$ cat src/rtl/uart_pkg.sv
// Shared definitions for the UART transmit-side blocks: arbiter FSM states,
// default byte width and a constant ceil(log2) helper.
package uart_pkg;

    localparam int DATA_W_DEF = 8;

    typedef enum logic [1:0] {
        IDLE      = 2'd0,
        WAIT_BUSY = 2'd1,
        WAIT_DONE = 2'd2
    } arb_state_e;

    // ceil(log2(value)); returns 0 for value <= 1
    function automatic int clog2(input int value);
        int r;
        int v;
        r = 0;
        v = value - 1;
        while (v > 0) begin
            r = r + 1;
            v = v >> 1;
        end
        return r;
    endfunction

endpackage

$ cat src/rtl/uart_tx_arbiter_rr_pick.sv
// Combinational rotating-priority picker: finds the first eligible bit
// starting just after ptr_i and wrapping, so ptr_i itself has lowest priority.
module rr_pick
    import uart_pkg::*;
#(
    parameter int NUM_REQ = 4
) (
    input  logic [NUM_REQ-1:0]        elig_i,
    input  logic [clog2(NUM_REQ)-1:0] ptr_i,
    output logic [NUM_REQ-1:0]        win_o,
    output logic [clog2(NUM_REQ)-1:0] idx_o,
    output logic                      any_o
);

    localparam int IW = clog2(NUM_REQ);

    always_comb begin
        int            pos;
        logic [IW-1:0] pos_idx;
        logic          found;
        win_o   = '0;
        idx_o   = '0;
        pos     = 0;
        pos_idx = '0;
        found   = 1'b0;
        for (int off = 1; off <= NUM_REQ; off++) begin
            pos     = (int'(ptr_i) + off) % NUM_REQ;
            pos_idx = IW'(pos);
            if (!found && elig_i[pos_idx]) begin
                found          = 1'b1;
                win_o[pos_idx] = 1'b1;
                idx_o          = pos_idx;
            end
        end
        any_o = found;
    end

endmodule

$ cat src/rtl/uart_tx_arbiter.sv
// Round-robin arbiter sharing one UART transmitter among NUM_REQ byte sources;
// issues one byte per grant and follows tx_busy until the frame completes.
module uart_tx_arbiter
    import uart_pkg::*;
#(
    parameter int NUM_REQ      = 4,
    parameter int DATA_W       = DATA_W_DEF,
    parameter int MAX_BURST    = 1,
    parameter int BUSY_TIMEOUT = 16
) (
    input  logic                        clk,
    input  logic                        reset,
    input  logic [NUM_REQ-1:0]          req,
    input  logic [NUM_REQ*DATA_W-1:0]   req_data,
    input  logic [NUM_REQ-1:0]          req_en,
    output logic [NUM_REQ-1:0]          gnt,
    output logic                        tx_wr,
    output logic [DATA_W-1:0]           tx_data,
    input  logic                        tx_busy,
    output logic [clog2(NUM_REQ)-1:0]   owner,
    output logic                        active,
    output logic                        timeout
);

    localparam int IW = clog2(NUM_REQ);
    localparam int BW = clog2(MAX_BURST + 1);
    localparam int TW = clog2(BUSY_TIMEOUT + 1);

    arb_state_e          state_q,   state_d;
    logic [BW-1:0]       burst_q,   burst_d;
    logic [TW-1:0]       timer_q,   timer_d;
    logic [NUM_REQ-1:0]  gnt_q,     gnt_d;
    logic                tx_wr_q,   tx_wr_d;
    logic [DATA_W-1:0]   tx_data_q, tx_data_d;
    logic [IW-1:0]       owner_q,   owner_d;
    logic                active_q,  active_d;
    logic                timeout_q, timeout_d;

    logic [NUM_REQ-1:0]  eligible;
    logic [NUM_REQ-1:0]  pick_win;
    logic [IW-1:0]       pick_idx;
    logic                pick_any;
    logic                keep_owner;

    assign eligible = req & req_en;

    rr_pick #(
        .NUM_REQ (NUM_REQ)
    ) u_pick (
        .elig_i (eligible),
        .ptr_i  (owner_q),
        .win_o  (pick_win),
        .idx_o  (pick_idx),
        .any_o  (pick_any)
    );

    // burst_q == 0 means no burst is open (after reset or a timeout), so the
    // previous owner gets no continuation and rotation starts after it.
    assign keep_owner = req[owner_q] && req_en[owner_q] &&
                        (burst_q != '0) && (burst_q < BW'(MAX_BURST));

    always_comb begin
        logic [IW-1:0] win_idx;
        state_d   = state_q;
        burst_d   = burst_q;
        timer_d   = timer_q;
        gnt_d     = '0;
        tx_wr_d   = 1'b0;
        tx_data_d = tx_data_q;
        owner_d   = owner_q;
        active_d  = active_q;
        timeout_d = 1'b0;
        win_idx   = owner_q;

        case (state_q)
            IDLE: begin
                if (!tx_busy && pick_any) begin
                    if (keep_owner) begin
                        win_idx = owner_q;
                        gnt_d   = NUM_REQ'(1) << owner_q;
                        burst_d = burst_q + BW'(1);
                    end else begin
                        win_idx = pick_idx;
                        gnt_d   = pick_win;
                        burst_d = BW'(1);
                    end
                    tx_wr_d   = 1'b1;
                    tx_data_d = req_data[int'(win_idx)*DATA_W +: DATA_W];
                    owner_d   = win_idx;
                    active_d  = 1'b1;
                    timer_d   = '0;
                    state_d   = WAIT_BUSY;
                end
            end

            WAIT_BUSY: begin
                // busy wins over an expiring timer in the same cycle
                if (tx_busy) begin
                    state_d = WAIT_DONE;
                end else if (timer_q == TW'(BUSY_TIMEOUT - 1)) begin
                    timeout_d = 1'b1;
                    burst_d   = '0;
                    active_d  = 1'b0;
                    state_d   = IDLE;
                end else begin
                    timer_d = timer_q + TW'(1);
                end
            end

            WAIT_DONE: begin
                if (!tx_busy) begin
                    active_d = 1'b0;
                    state_d  = IDLE;
                end
            end

            default: begin
                state_d = IDLE;
            end
        endcase
    end

    always_ff @(posedge clk) begin
        if (reset) begin
            state_q   <= IDLE;
            burst_q   <= '0;
            timer_q   <= '0;
            gnt_q     <= '0;
            tx_wr_q   <= 1'b0;
            tx_data_q <= '0;
            owner_q   <= IW'(NUM_REQ - 1);
            active_q  <= 1'b0;
            timeout_q <= 1'b0;
        end else begin
            state_q   <= state_d;
            burst_q   <= burst_d;
            timer_q   <= timer_d;
            gnt_q     <= gnt_d;
            tx_wr_q   <= tx_wr_d;
            tx_data_q <= tx_data_d;
            owner_q   <= owner_d;
            active_q  <= active_d;
            timeout_q <= timeout_d;
        end
    end

    assign gnt     = gnt_q;
    assign tx_wr   = tx_wr_q;
    assign tx_data = tx_data_q;
    assign owner   = owner_q;
    assign active  = active_q;
    assign timeout = timeout_q;

endmodule
$ cat config.mk
export PLATFORM = asap7
export DESIGN_NAME = uart_tx_arbiter
export DESIGN_NICKNAME = d
export VERILOG_FILES = /design/src/rtl/uart_pkg.sv /design/src/rtl/uart_tx_arbiter_rr_pick.sv /design/src/rtl/uart_tx_arbiter.sv
export SDC_FILE = /design/constraint.sdc
export NUM_CORES = 1
export LEC_CHECK = 0
export ABC_CLOCK_PERIOD_IN_PS = 180
export BUFFER_PORTS_ARGS = -buffer_cell BUFx4_ASAP7_75t_R
export CAP_MARGIN = 20
export CELL_PAD_IN_SITES_DETAIL_PLACEMENT = 0
export CELL_PAD_IN_SITES_GLOBAL_PLACEMENT = 1
export CORE_MARGIN = 2
export CORE_UTILIZATION = 35
export CORNER = BC
export DETAILED_ROUTE_END_ITERATION = 12
export PLACE_DENSITY_LB_ADDON = 0.1
export SLEW_MARGIN = 20
export SYNTH_ARGS = -nofsm -noshare
export SYNTH_HDL_FRONTEND = slang
export SYNTH_SLANG_ARGS = --single-unit
$ cat constraint.sdc
# times in ps, capacitances in fF
create_clock -name clk -period 180 [get_ports clk]
set_input_delay 36 -clock clk [delete_from_list [all_inputs] [get_ports clk]]
set_output_delay 36 -clock clk [all_outputs]
set_load 1 [all_outputs]
## After elaboration in Yosys (flattened, before gate mapping)

Cells that the tools add are included.

- Shift operators: 2
- Bitwise operators: 7
- Reduce and logical (&&, ||, !) cells: 26
- $add $sub $neg: 6
- $lt $le $gt $ge: 10
- Multiplexer cells: 55
- Equal/unequal tests: 9

Operators by type and width:

| kind | number |
|---|---|
| 32-bit by 6-bit variable part select with 8-bit output | 1 |
| 1-bit two-way mux | 22 |
| 2-bit two-way mux | 11 |
| 4-bit two-way mux | 5 |
| 2-bit by 3-bit < comparator with 1-bit output, second input constant | 5 |
| 5-bit two-way mux | 3 |
| 1-bit binary-select mux with 2-bit select | 6 |
| 4-bit OR | 3 |
| 1-bit logical AND | 11 |
| 2-bit inequality test, second input constant | 5 |
| 5-bit case mux with 2 select lines | 1 |
| 1-bit demux with 2-bit select | 4 |
| 2-bit by 1-bit greater-or-equal comparator with 1-bit output, second input constant | 4 |
| 4-bit AND reduction | 2 |
| 2-bit case mux with 3 select lines | 1 |
| 3-bit OR reduction | 2 |
| 5-bit by 1-bit adder with 5-bit output, second input constant | 1 |
| 5-bit by 4-bit == test with 1-bit output, second input constant | 1 |
| 5-bit AND reduction | 1 |
| 2-bit by 1-bit adder with 2-bit output, second input constant | 2 |
| 2-bit adder, second input constant | 2 |
| 4-bit bitwise AND | 1 |
| 1-bit logical NOT | 4 |
| 1-bit by 2-bit left shift with 4-bit output, first input constant | 1 |
| other kinds (14) | 16 |

- Word-level logic and storage cells: 124
- Input port bits: 43
- Output and inout bits: 17
- Flip-flop bits (word level): 25

## Longest topological paths before layout

Gate-level depths: netlist (run 1).

- Depth in word-level cells: 17
- Depth in mapped cells: 8
- Mapped depth without buffers: 6

## By module

Synthesis (run 1) repeated with hierarchy kept, for this count alone.

- Cells, all modules: 207
- Area, all modules: 23.328 sq um

Modules (own cells, without submodules):

| module | sequential area each (sq um) | cells each | area an instance (sq um) | instances |
|---|---|---|---|---|
| uart_tx_arbiter | 6.998 | 173 | 19.902 | 1 |
| rr_pick | 0.000 | 34 | 3.426 | 1 |

## Least setup slack after synthesis (run 1)

No wires, ideal clock.

- Kind: register to register
- Start point: register owner_q[1], in the netlist owner[1]
- End point: register tx_data_q[7], in the netlist tx_data[7]
- Path buffers: 2
- Slack: -15.0 ps
- Data required time: 164.7 ps
- Clock period less this slack: 195.0 ps
- Cell stages (with the launch flop): 9
- Setup time: 15.3 ps
- Arrival time: 179.7 ps
- Cells stage by stage: DFFHQNx1 BUFx6f AND3x2 AO21x2 AOI22x1 BUFx4f AND3x1 AO21x1 AO221x2

- Cells in the longest elaborated chain, start to end: 17
- Elaborated cells on any way between the ends: 39
- Those cells by class: 4 x add/sub; 1 x shift; 23 x mux; 11 x reduce/logical

Ends and longest elaborated chain:

| what | line | text |
|---|---|---|
| from (decl) | uart_tx_arbiter.sv:35 | `logic [IW-1:0] owner_q, owner_d;` |
| from (signal assigned) | uart_tx_arbiter.sv:131 | `owner_q <= IW'(NUM_REQ - 1);` |
| from (signal assigned) | uart_tx_arbiter.sv:141 | `owner_q <= owner_d;` |
| 2-bit by 1-bit adder with 2-bit output | uart_tx_arbiter_rr_pick.sv:27 | `pos = (int'(ptr_i) + off) % NUM_REQ;` |
| 1-bit binary-select mux with 2-bit select | uart_tx_arbiter_rr_pick.sv:29 | `if (!found && elig_i[pos_idx]) begin` |
| 1-bit two-way mux (implied by the code) | uart_tx_arbiter_rr_pick.sv:29 |  |
| 1-bit two-way mux | uart_tx_arbiter_rr_pick.sv:29 |  |
| 1-bit logical NOT | uart_tx_arbiter_rr_pick.sv:29 |  |
| 1-bit logical AND | uart_tx_arbiter_rr_pick.sv:29 |  |
| 1-bit two-way mux | uart_tx_arbiter_rr_pick.sv:29 |  |
| 1-bit logical NOT | uart_tx_arbiter_rr_pick.sv:29 |  |
| 1-bit logical AND | uart_tx_arbiter_rr_pick.sv:29 |  |
| 1-bit two-way mux | uart_tx_arbiter_rr_pick.sv:29 |  |
| 1-bit logical NOT | uart_tx_arbiter_rr_pick.sv:29 |  |
| 1-bit logical AND | uart_tx_arbiter_rr_pick.sv:29 |  |
| 2-bit two-way mux | uart_tx_arbiter_rr_pick.sv:29 |  |
| 2-bit two-way mux | uart_tx_arbiter.sv:78 | `if (keep_owner) begin` |
| 2-bit two-way mux | uart_tx_arbiter.sv:77 | `if (!tx_busy && pick_any) begin` |
| 2-bit two-way mux | uart_tx_arbiter.sv:75 | `case (state_q)` |
| 32-bit by 6-bit variable part select with 8-bit output | uart_tx_arbiter.sv:88 | `tx_data_d = req_data[int'(win_idx)*DATA_W +: DATA_W];` |
| to (signal assigned) | uart_tx_arbiter.sv:140 | `tx_data_q <= tx_data_d;` |
| to (decl) | uart_tx_arbiter.sv:34 | `logic [DATA_W-1:0] tx_data_q, tx_data_d;` |

Parallel ways exist; a longest one is shown, timed or not. The select of a mux whose other input is x is not followed.
A chain may end at the register's enable or synchronous reset.

## Worst setup path after layout (run 1)

- Start point: register owner_q[1], in the netlist owner[1]
- End point: register tx_data_q[0], in the netlist tx_data[0]

The elaborated chain is that of the path after synthesis.

==> run_results.csv, run 1 <==
group,metric,value,unit
logic_synthesis,synth_nets,243,
placement,port_buffers,59,
logic_synthesis,yosys-top-cells-area,"DFFHQNx1 30%, AO21x1 7.8%, AND3x1 5.9%",
min_path,holdCritStartpoint,"reset",
worst_setup_path,cpLargestDelayFamily,"compound AO/OA/AOI/OAI gates",
finish,nets,334,
logic_synthesis,syn_inst,200,
clock_tree,cts.hold.buffers_added,0,
detailed_routing,m3_length,271,um
floorplanning,fp.dieArea,149,um^2
clock_tree,cts_buffer_depth,2,
sta,period_needed,195,ps
floorplanning,die_w,12.2,um
logic_synthesis,syn_area_per_cell,0.118,um^2
detailed_routing,drt-initial-drc-count,45,
pwr,power_density,15900,nW/um^2
detailed_routing,m2_length,237,um
status,outcome,"finished with violations",
worst_setup_path,regToRegSetupSlack,-15,ps
floorplanning,die_h,12.2,um
grt,grt_max_degree,16,
clock_tree,numCtsBuffers,3,
floorplanning,initial_utilization,0.369,
clock_tree,cts_tree,"done",
worst_setup_path,r2r_start,"owner[1]",
clock_tree,clock_latency,38,ps
worst_setup_path,required,218,ps
worst_setup_path,crit_path_start,"owner[1]",
logic_synthesis,yosys_warnings,1,
finish,fill_cells,374,
sta,fin_crit_sh,1.08,
clock_tree,clkTransAtPathRegs,30,ps
status,violations,"setup timing",
pwr,finalPower,540,uW
logic_synthesis,ys_seq_elements,24,
placement,place_congestion,0.527,
finish,multiInputGateArea,14.1,um^2
min_path,hold_depth,3,
worst_setup_path,slowest_delay,55,ps
pwr,leakagePower,0.0236,uW
worst_setup_path,critical_path_arrival,233,ps
detailed_routing,first_pass_iters,3,
logic_synthesis,ys_seq_area_frac,0.297,
worst_setup_path,worstSetupEndpoint,"tx_data[0]",
placement,pre_cts_ws,-27.9,ps
min_path,hp-class,"primary input to register",
floorplanning,num_rows,29,
detailed_routing,avgRoutedWirePerCell,1.79,um
logic_synthesis,synth.top_cell.area_share,0.297,
detailed_routing,drc,0,
sta,drv_slew,0,
pwr,ir_drop,0.00373,V
finish,seq_area,7.03,um^2
finish,antennaDiodeCount,0,
pwr,switching_share,0.301,
detailed_routing,wl_m4,77,um
logic_synthesis,syn-cell-area,23.6,um^2
sta,finalSetupViolCount,8,
pwr,p_clk_frac,0.170,
clock_tree,h-tree-depth,1,
placement,dpl.hpwl,520,um
detailed_routing,detail-route-antenna-nets,0,
sta,worstMarginPinSlew,50.7,ps
worst_setup_path,cp.depth,6,
worst_setup_path,critPathCaptureType,"register",
finish,area_growth_syn_to_layout,44.3,%
sta,clock-skew-final,4.42,ps
worst_setup_path,worst_path_max_delay_cell,"DFFHQNx2",
logic_synthesis,yosys.area.top_type,"DFFHQNx1",
pwr,power_frac_comb,0.411,
worst_setup_path,crit_buf_inv,0,
floorplanning,core,63.8,um^2
pwr,switchingPower,163,uW
sta,timing.final.ws_setup,-14.9,ps
worst_setup_path,path_cells,"AND3x2 > AO21x2 > AO32x2 > OA21x2 > OA211x2 > AO221x2",
detailed_routing,via_count,2205,
finish,fin_util,0.533,
sta,slew_headroom,0.842,
grt,grt_pass1_wl,1.00,mm
sta,fmax,5130,MHz
grt,track_usage,0.0504,
clock_tree,clockRootBuffer,"BUFx2",
grt,overflow,0,
grt,grt_pass1_vias,2051,
worst_setup_path,criticalPathCategory,"register to register",
sta,rsz0062_at_grt,"yes",
sta,final_hold_viol_count,0,
detailed_routing,viasPerCell,6.34,
worst_setup_path,start_kind,"register",
floorplanning,io_pins,60,
job,drv_cap,0,
pwr,seqPwrFrac,0.419,
finish,drive_gt1_frac,0.534,
clock_tree,clock_sinks,24,
detailed_routing,drt_wl_total,622,um
worst_setup_path,r2r_end,"tx_data[0]",
logic_synthesis,yosysUniqueCellTypes,34,
worst_setup_path,cp_max_fo,9,
pwr,intPower,377,uW
worst_setup_path,reg2regPathDepth,6,
==> routing by layer <==
layer / vias to the layer above / part of all wire / global-route usage
M1: 899 / - / -
M2: 1113 / 0.38 / 0.109
M3: 159 / 0.44 / 0.0917
M4: 34 / 0.12 / 0.0236
M5: 0 / 0.058 / 0.0223
M6: 0 / 0 / 0
M7: - / 0 / 0
==> cells in the mapped netlist (all sizes together) <==
cell type and instances:
DFFHQN 24, OR3 9, AND2 10, NOR3 1, AND3 17, AO32 5, OAI21 3, INV 28
BUF 11, NAND3 1, AO22 1, OR2 3, OR5 1, OA21 13, OR4 5, OA211 12
NOR2 8, AO21 22, AND4 6, AO31 1, NAND2 10, AO221 6, AND5 1, AOI22 2
==> through the flow <==
stage                     setup TNS, ps  hold slack (ps)  instances  cell area [um^2]
after floorplan                    -104             43.5        200              23.6
after global placement             -278             51.2        342              33.5
after detailed placement           -299             51.2        342              33.5
after CTS                         -99.8             30.3        347              33.9
after global routing               -148             30.7        348              34.0
final                              -106             31.2        348              34.0
==> timing repair <==
| action | CTS | global route |
|---|---|---|
| endpoints found under the setup margin | 9 | 13 |
| setup buffers | 1 | 1 |
| gates resized for setup | 2 | 2 |
==> area by class of cell <==
cell class              count  area share
clock buffers               3     0.00643
clock inverters             1     0.00214
inverters                  28      0.0373
multi-input cells         137       0.415
flip-flops and latches     24       0.207
well taps                  58      0.0497
repair buffers             97       0.283
==> placed cells by master (no fill, tap or decap) <==
| cell type | count |
|---|---|
| OR5x1 | 1 |
| INVx2 | 1 |
| AO21x1 | 21 |
| AO32x1 | 4 |
| AO21x2 | 1 |
| AND2x4 | 3 |
| BUFx2 | 3 |
| BUFx6f | 5 |
| OA211x2 | 12 |
| OA21x2 | 13 |
| BUFx4 | 59 |
| INVx3 | 2 |
| OR4x1 | 5 |
| AND3x2 | 1 |
| NOR2x1 | 8 |
| AND5x1 | 1 |
| AO32x2 | 1 |
| AND4x1 | 5 |
| AND4x2 | 1 |
| BUFx3 | 33 |
| DFFHQNx2 | 2 |
| NAND2x1 | 10 |
| OR3x1 | 8 |
| NAND3x1 | 1 |
| AO22x1 | 1 |
| AO31x2 | 1 |
| OR2x2 | 3 |
| AOI22x1 | 2 |
| AO221x2 | 6 |
| OR3x2 | 1 |
| NOR3x1 | 1 |
| DFFHQNx1 | 22 |
| AND3x1 | 16 |
| AND2x2 | 7 |
| OAI21x1 | 3 |
| INVx1 | 26 |
==> worst min-delay path: cells and delay by family <==
kind                   cells  cell delay, ps
buffers and inverters      2              34
AND/OR/NAND/NOR            1              10
==> kinds of logic after synthesis <==
| kind of cell | share of synthesized area |
|---|---|
| buffers and inverters | 0.106 |
| flip-flops | 0.297 |
| AND/OR/NAND/NOR | 0.291 |
| AO/OA/AOI/OAI | 0.306 |
==> power groups by stage <==
stage                     clock network [uW]  logic, uW  registers (uW)
after CTS                               94.8        222             226
after global routing                    99.4        232             227
final                                   91.7        222             226
after global placement                     0        220             234
after floorplan                            0        133             232
after detailed placement                   0        219             234
==> worst min-delay path by stage <==
stage | slack (ps) | endpoint
2_1_floorplan | 43 | timeout
3_3_place_gp | 51 | timer_q[3]
3_5_place_dp | 51 | timer_q[2]
4_1_cts | 30 | state_q[0]
5_1_grt | 31 | state_q[0]
6_report | 31 | state_q[0]
==> registers in the layout (all words and copies together) (netlist names) <==
name / flops
tx_data: 8
timer_q: 5
gnt: 4
owner: 2
state_q: 2
active: 1
timeout: 1
tx_wr: 1
Note: power is estimated with default switching activity, not from simulation.
==> run 2, diff against run 1 <==
--- a/config.mk
+++ b/config.mk
@@ -7,3 +7,2 @@
 export LEC_CHECK = 0
-export ABC_CLOCK_PERIOD_IN_PS = 180
 export BUFFER_PORTS_ARGS = -buffer_cell BUFx4_ASAP7_75t_R
==> constraint.sdc (replaced) <==
# times in ps, capacitances in fF
create_clock -name clk -period 180 [get_ports clk]
set_input_delay 18 -clock clk [delete_from_list [all_inputs] [get_ports clk]]
set_output_delay 18 -clock clk [all_outputs]
set_load 1 [all_outputs]
==> run_results.csv, run 2 (synthesized netlist as in run 1, its figures left out) <==
group,metric,value,unit
grt,grt_pass1_wl,1.01,mm
clock_tree,clkTransAtPathRegs,28,ps
status,outcome,"finished with violations",
detailed_routing,drt-initial-drc-count,43,
detailed_routing,drc,0,
clock_tree,clock_sinks,24,
worst_setup_path,cp_max_fo,14,
detailed_routing,viasPerCell,6.31,
pwr,intPower,367,uW
detailed_routing,drt_wl_total,623,um
finish,stdcell_area,33.0,um^2
sta,finalSetupViolCount,8,
sta,fin_crit_sh,1.09,
clock_tree,clock_latency,35,ps
clock_tree,cts.hold.buffers_added,0,
sta,drv_slew,0,
finish,final_cell_mix,"59 x BUFx4, 26 x INVx1, 24 x DFFHQNx1",
worst_setup_path,critical_path_arrival,225,ps
grt,grt_pass1_vias,2058,
worst_setup_path,worst_path_max_delay_cell,"DFFHQNx1",
status,violations,"setup timing",
floorplanning,io_pins,60,
detailed_routing,avgRoutedWirePerCell,1.85,um
pwr,power_frac_comb,0.413,
worst_setup_path,regToRegSetupSlack,-16,ps
grt,grt_max_degree,16,
finish,antennaDiodeCount,0,
sta,period_needed,196,ps
pwr,ir_drop,0.00296,V
placement,place_congestion,0.514,
job,drv_cap,0,
pwr,switching_share,0.296,
min_path,hp-class,"primary input to register",
placement,dpl.hpwl,517,um
pwr,seqPwrFrac,0.432,
floorplanning,initial_utilization,0.369,
placement,pre_cts_ws,-23.2,ps
floorplanning,core,63.8,um^2
placement,port_buffers,59,
pwr,p_clk_frac,0.155,
sta,rsz0062_at_grt,"yes",
placement,placed_cell_area,32.6,um^2
worst_setup_path,criticalPathCategory,"register to register",
detailed_routing,detail-route-antenna-nets,0,
floorplanning,fp.dieArea,149,um^2
worst_setup_path,required,208,ps
floorplanning,die_h,12.2,um
sta,timing.final.ws_setup,-16.4,ps
worst_setup_path,path_cells,"BUFx6f > AND3x2 > AO21x2 > AOI22x1 > BUFx6f > AND3x1 > AO21x1 > AO221x2",
detailed_routing,via_count,2119,
worst_setup_path,cpMostUsedCell,"BUFx6f",
finish,final_common_cell,"BUFx4",
pwr,power_density,15800,nW/um^2
sta,worstMarginPinSlew,52.3,ps
sta,final_hold_viol_count,0,
worst_setup_path,critPathCaptureType,"register",
sta,slew_headroom,0.836,
floorplanning,die_w,12.2,um
worst_setup_path,start_kind,"register",
finish,area_growth_syn_to_layout,39.9,%
finish,drive_gt1_frac,0.504,
clock_tree,clockRootBuffer,"BUFx2",
floorplanning,num_rows,29,
grt,overflow,0,
grt,track_usage,0.0507,
finish,fill_cells,366,
pwr,leakagePower,0.0227,uW
finish,largest_reg_flops,8,
sta,holdWs,5.90,ps
finish,nets,323,
clock_tree,cts_tree,"done",
clock_tree,h-tree-depth,1,
clock_tree,numCtsBuffers,3,
pwr,switchingPower,155,uW
clock_tree,cts_setup_buffers,0,
sta,clock-skew-final,2.48,ps
clock_tree,cts_buffer_depth,2,
sta,fmax,5090,MHz
worst_setup_path,slowest_delay,41,ps
detailed_routing,first_pass_iters,3,
run 2: cell count changes in the layout (fill, tap and decap cells not counted), sizes merged:
cell / before / now
AO32: 5 / 6
BUF: 100 / 88
INV: 29 / 28
run 2: worst paths after layout:
kind | from | endpoint | cells after the start
max | owner[1] | tx_data[7] | 8
min | tx_busy | timeout | 3
max reg2reg | owner[1] | tx_data[7] | 8
min reg2reg | timer_q[3] | timer_q[3] | 2
run 2: per-layer routing:
metal	up-vias	GRT usage	routed length, um
M1	880	-	-
M2	1084	0.111	255
M3	118	0.0915	270
M4	37	0.0250	63
M5	0	0.0210	34
M6	0	0	0
M7	-	0	0
run 2: per-stage QoR:
stage / total power, uW / TNS (ps) / util / instances
global route: 539 / -160 / 0.517 / 336
floorplan: 365 / -104 / - / 200
global placement: 448 / -157 / 0.511 / 332
CTS: 525 / -100 / 0.517 / 336
detailed placement: 447 / -165 / 0.511 / 332
finish: 521 / -114 / 0.517 / 336
run 2: power by group through the flow:
stage | clock network, uW | logic, uW | registers, uW
after floorplan | 0 | 133 | 232
final | 81.0 | 215 | 225
after CTS | 83.8 | 216 | 225
after global placement | 0 | 214 | 233
after detailed placement | 0 | 214 | 233
after global routing | 88.4 | 225 | 226
run 2: final cells by class:
class / instances / area (um^2) / share of cell area
clock buffers: 3 / 0.219 / 0.00663
inverters: 28 / 1.27 / 0.0384
multi-input cells: 138 / 14.2 / 0.431
flip-flops and latches: 24 / 7.00 / 0.212
well taps: 58 / 1.69 / 0.0513
repair buffers: 85 / 8.59 / 0.260
run 2: repair_timing:
action	CTS	global route
resized for setup	1	1
gates cloned	1	0
endpoints found under the setup margin	8	11
run 2: critical path, delay by kind of cell (launching register included):
kind / cells / cell delay (ps)
buffers and inverters: 2 / 38
AOI/OAI and AO/OA: 4 / 72
and+or+nand+nor: 2 / 34
DFF: 1 / 41
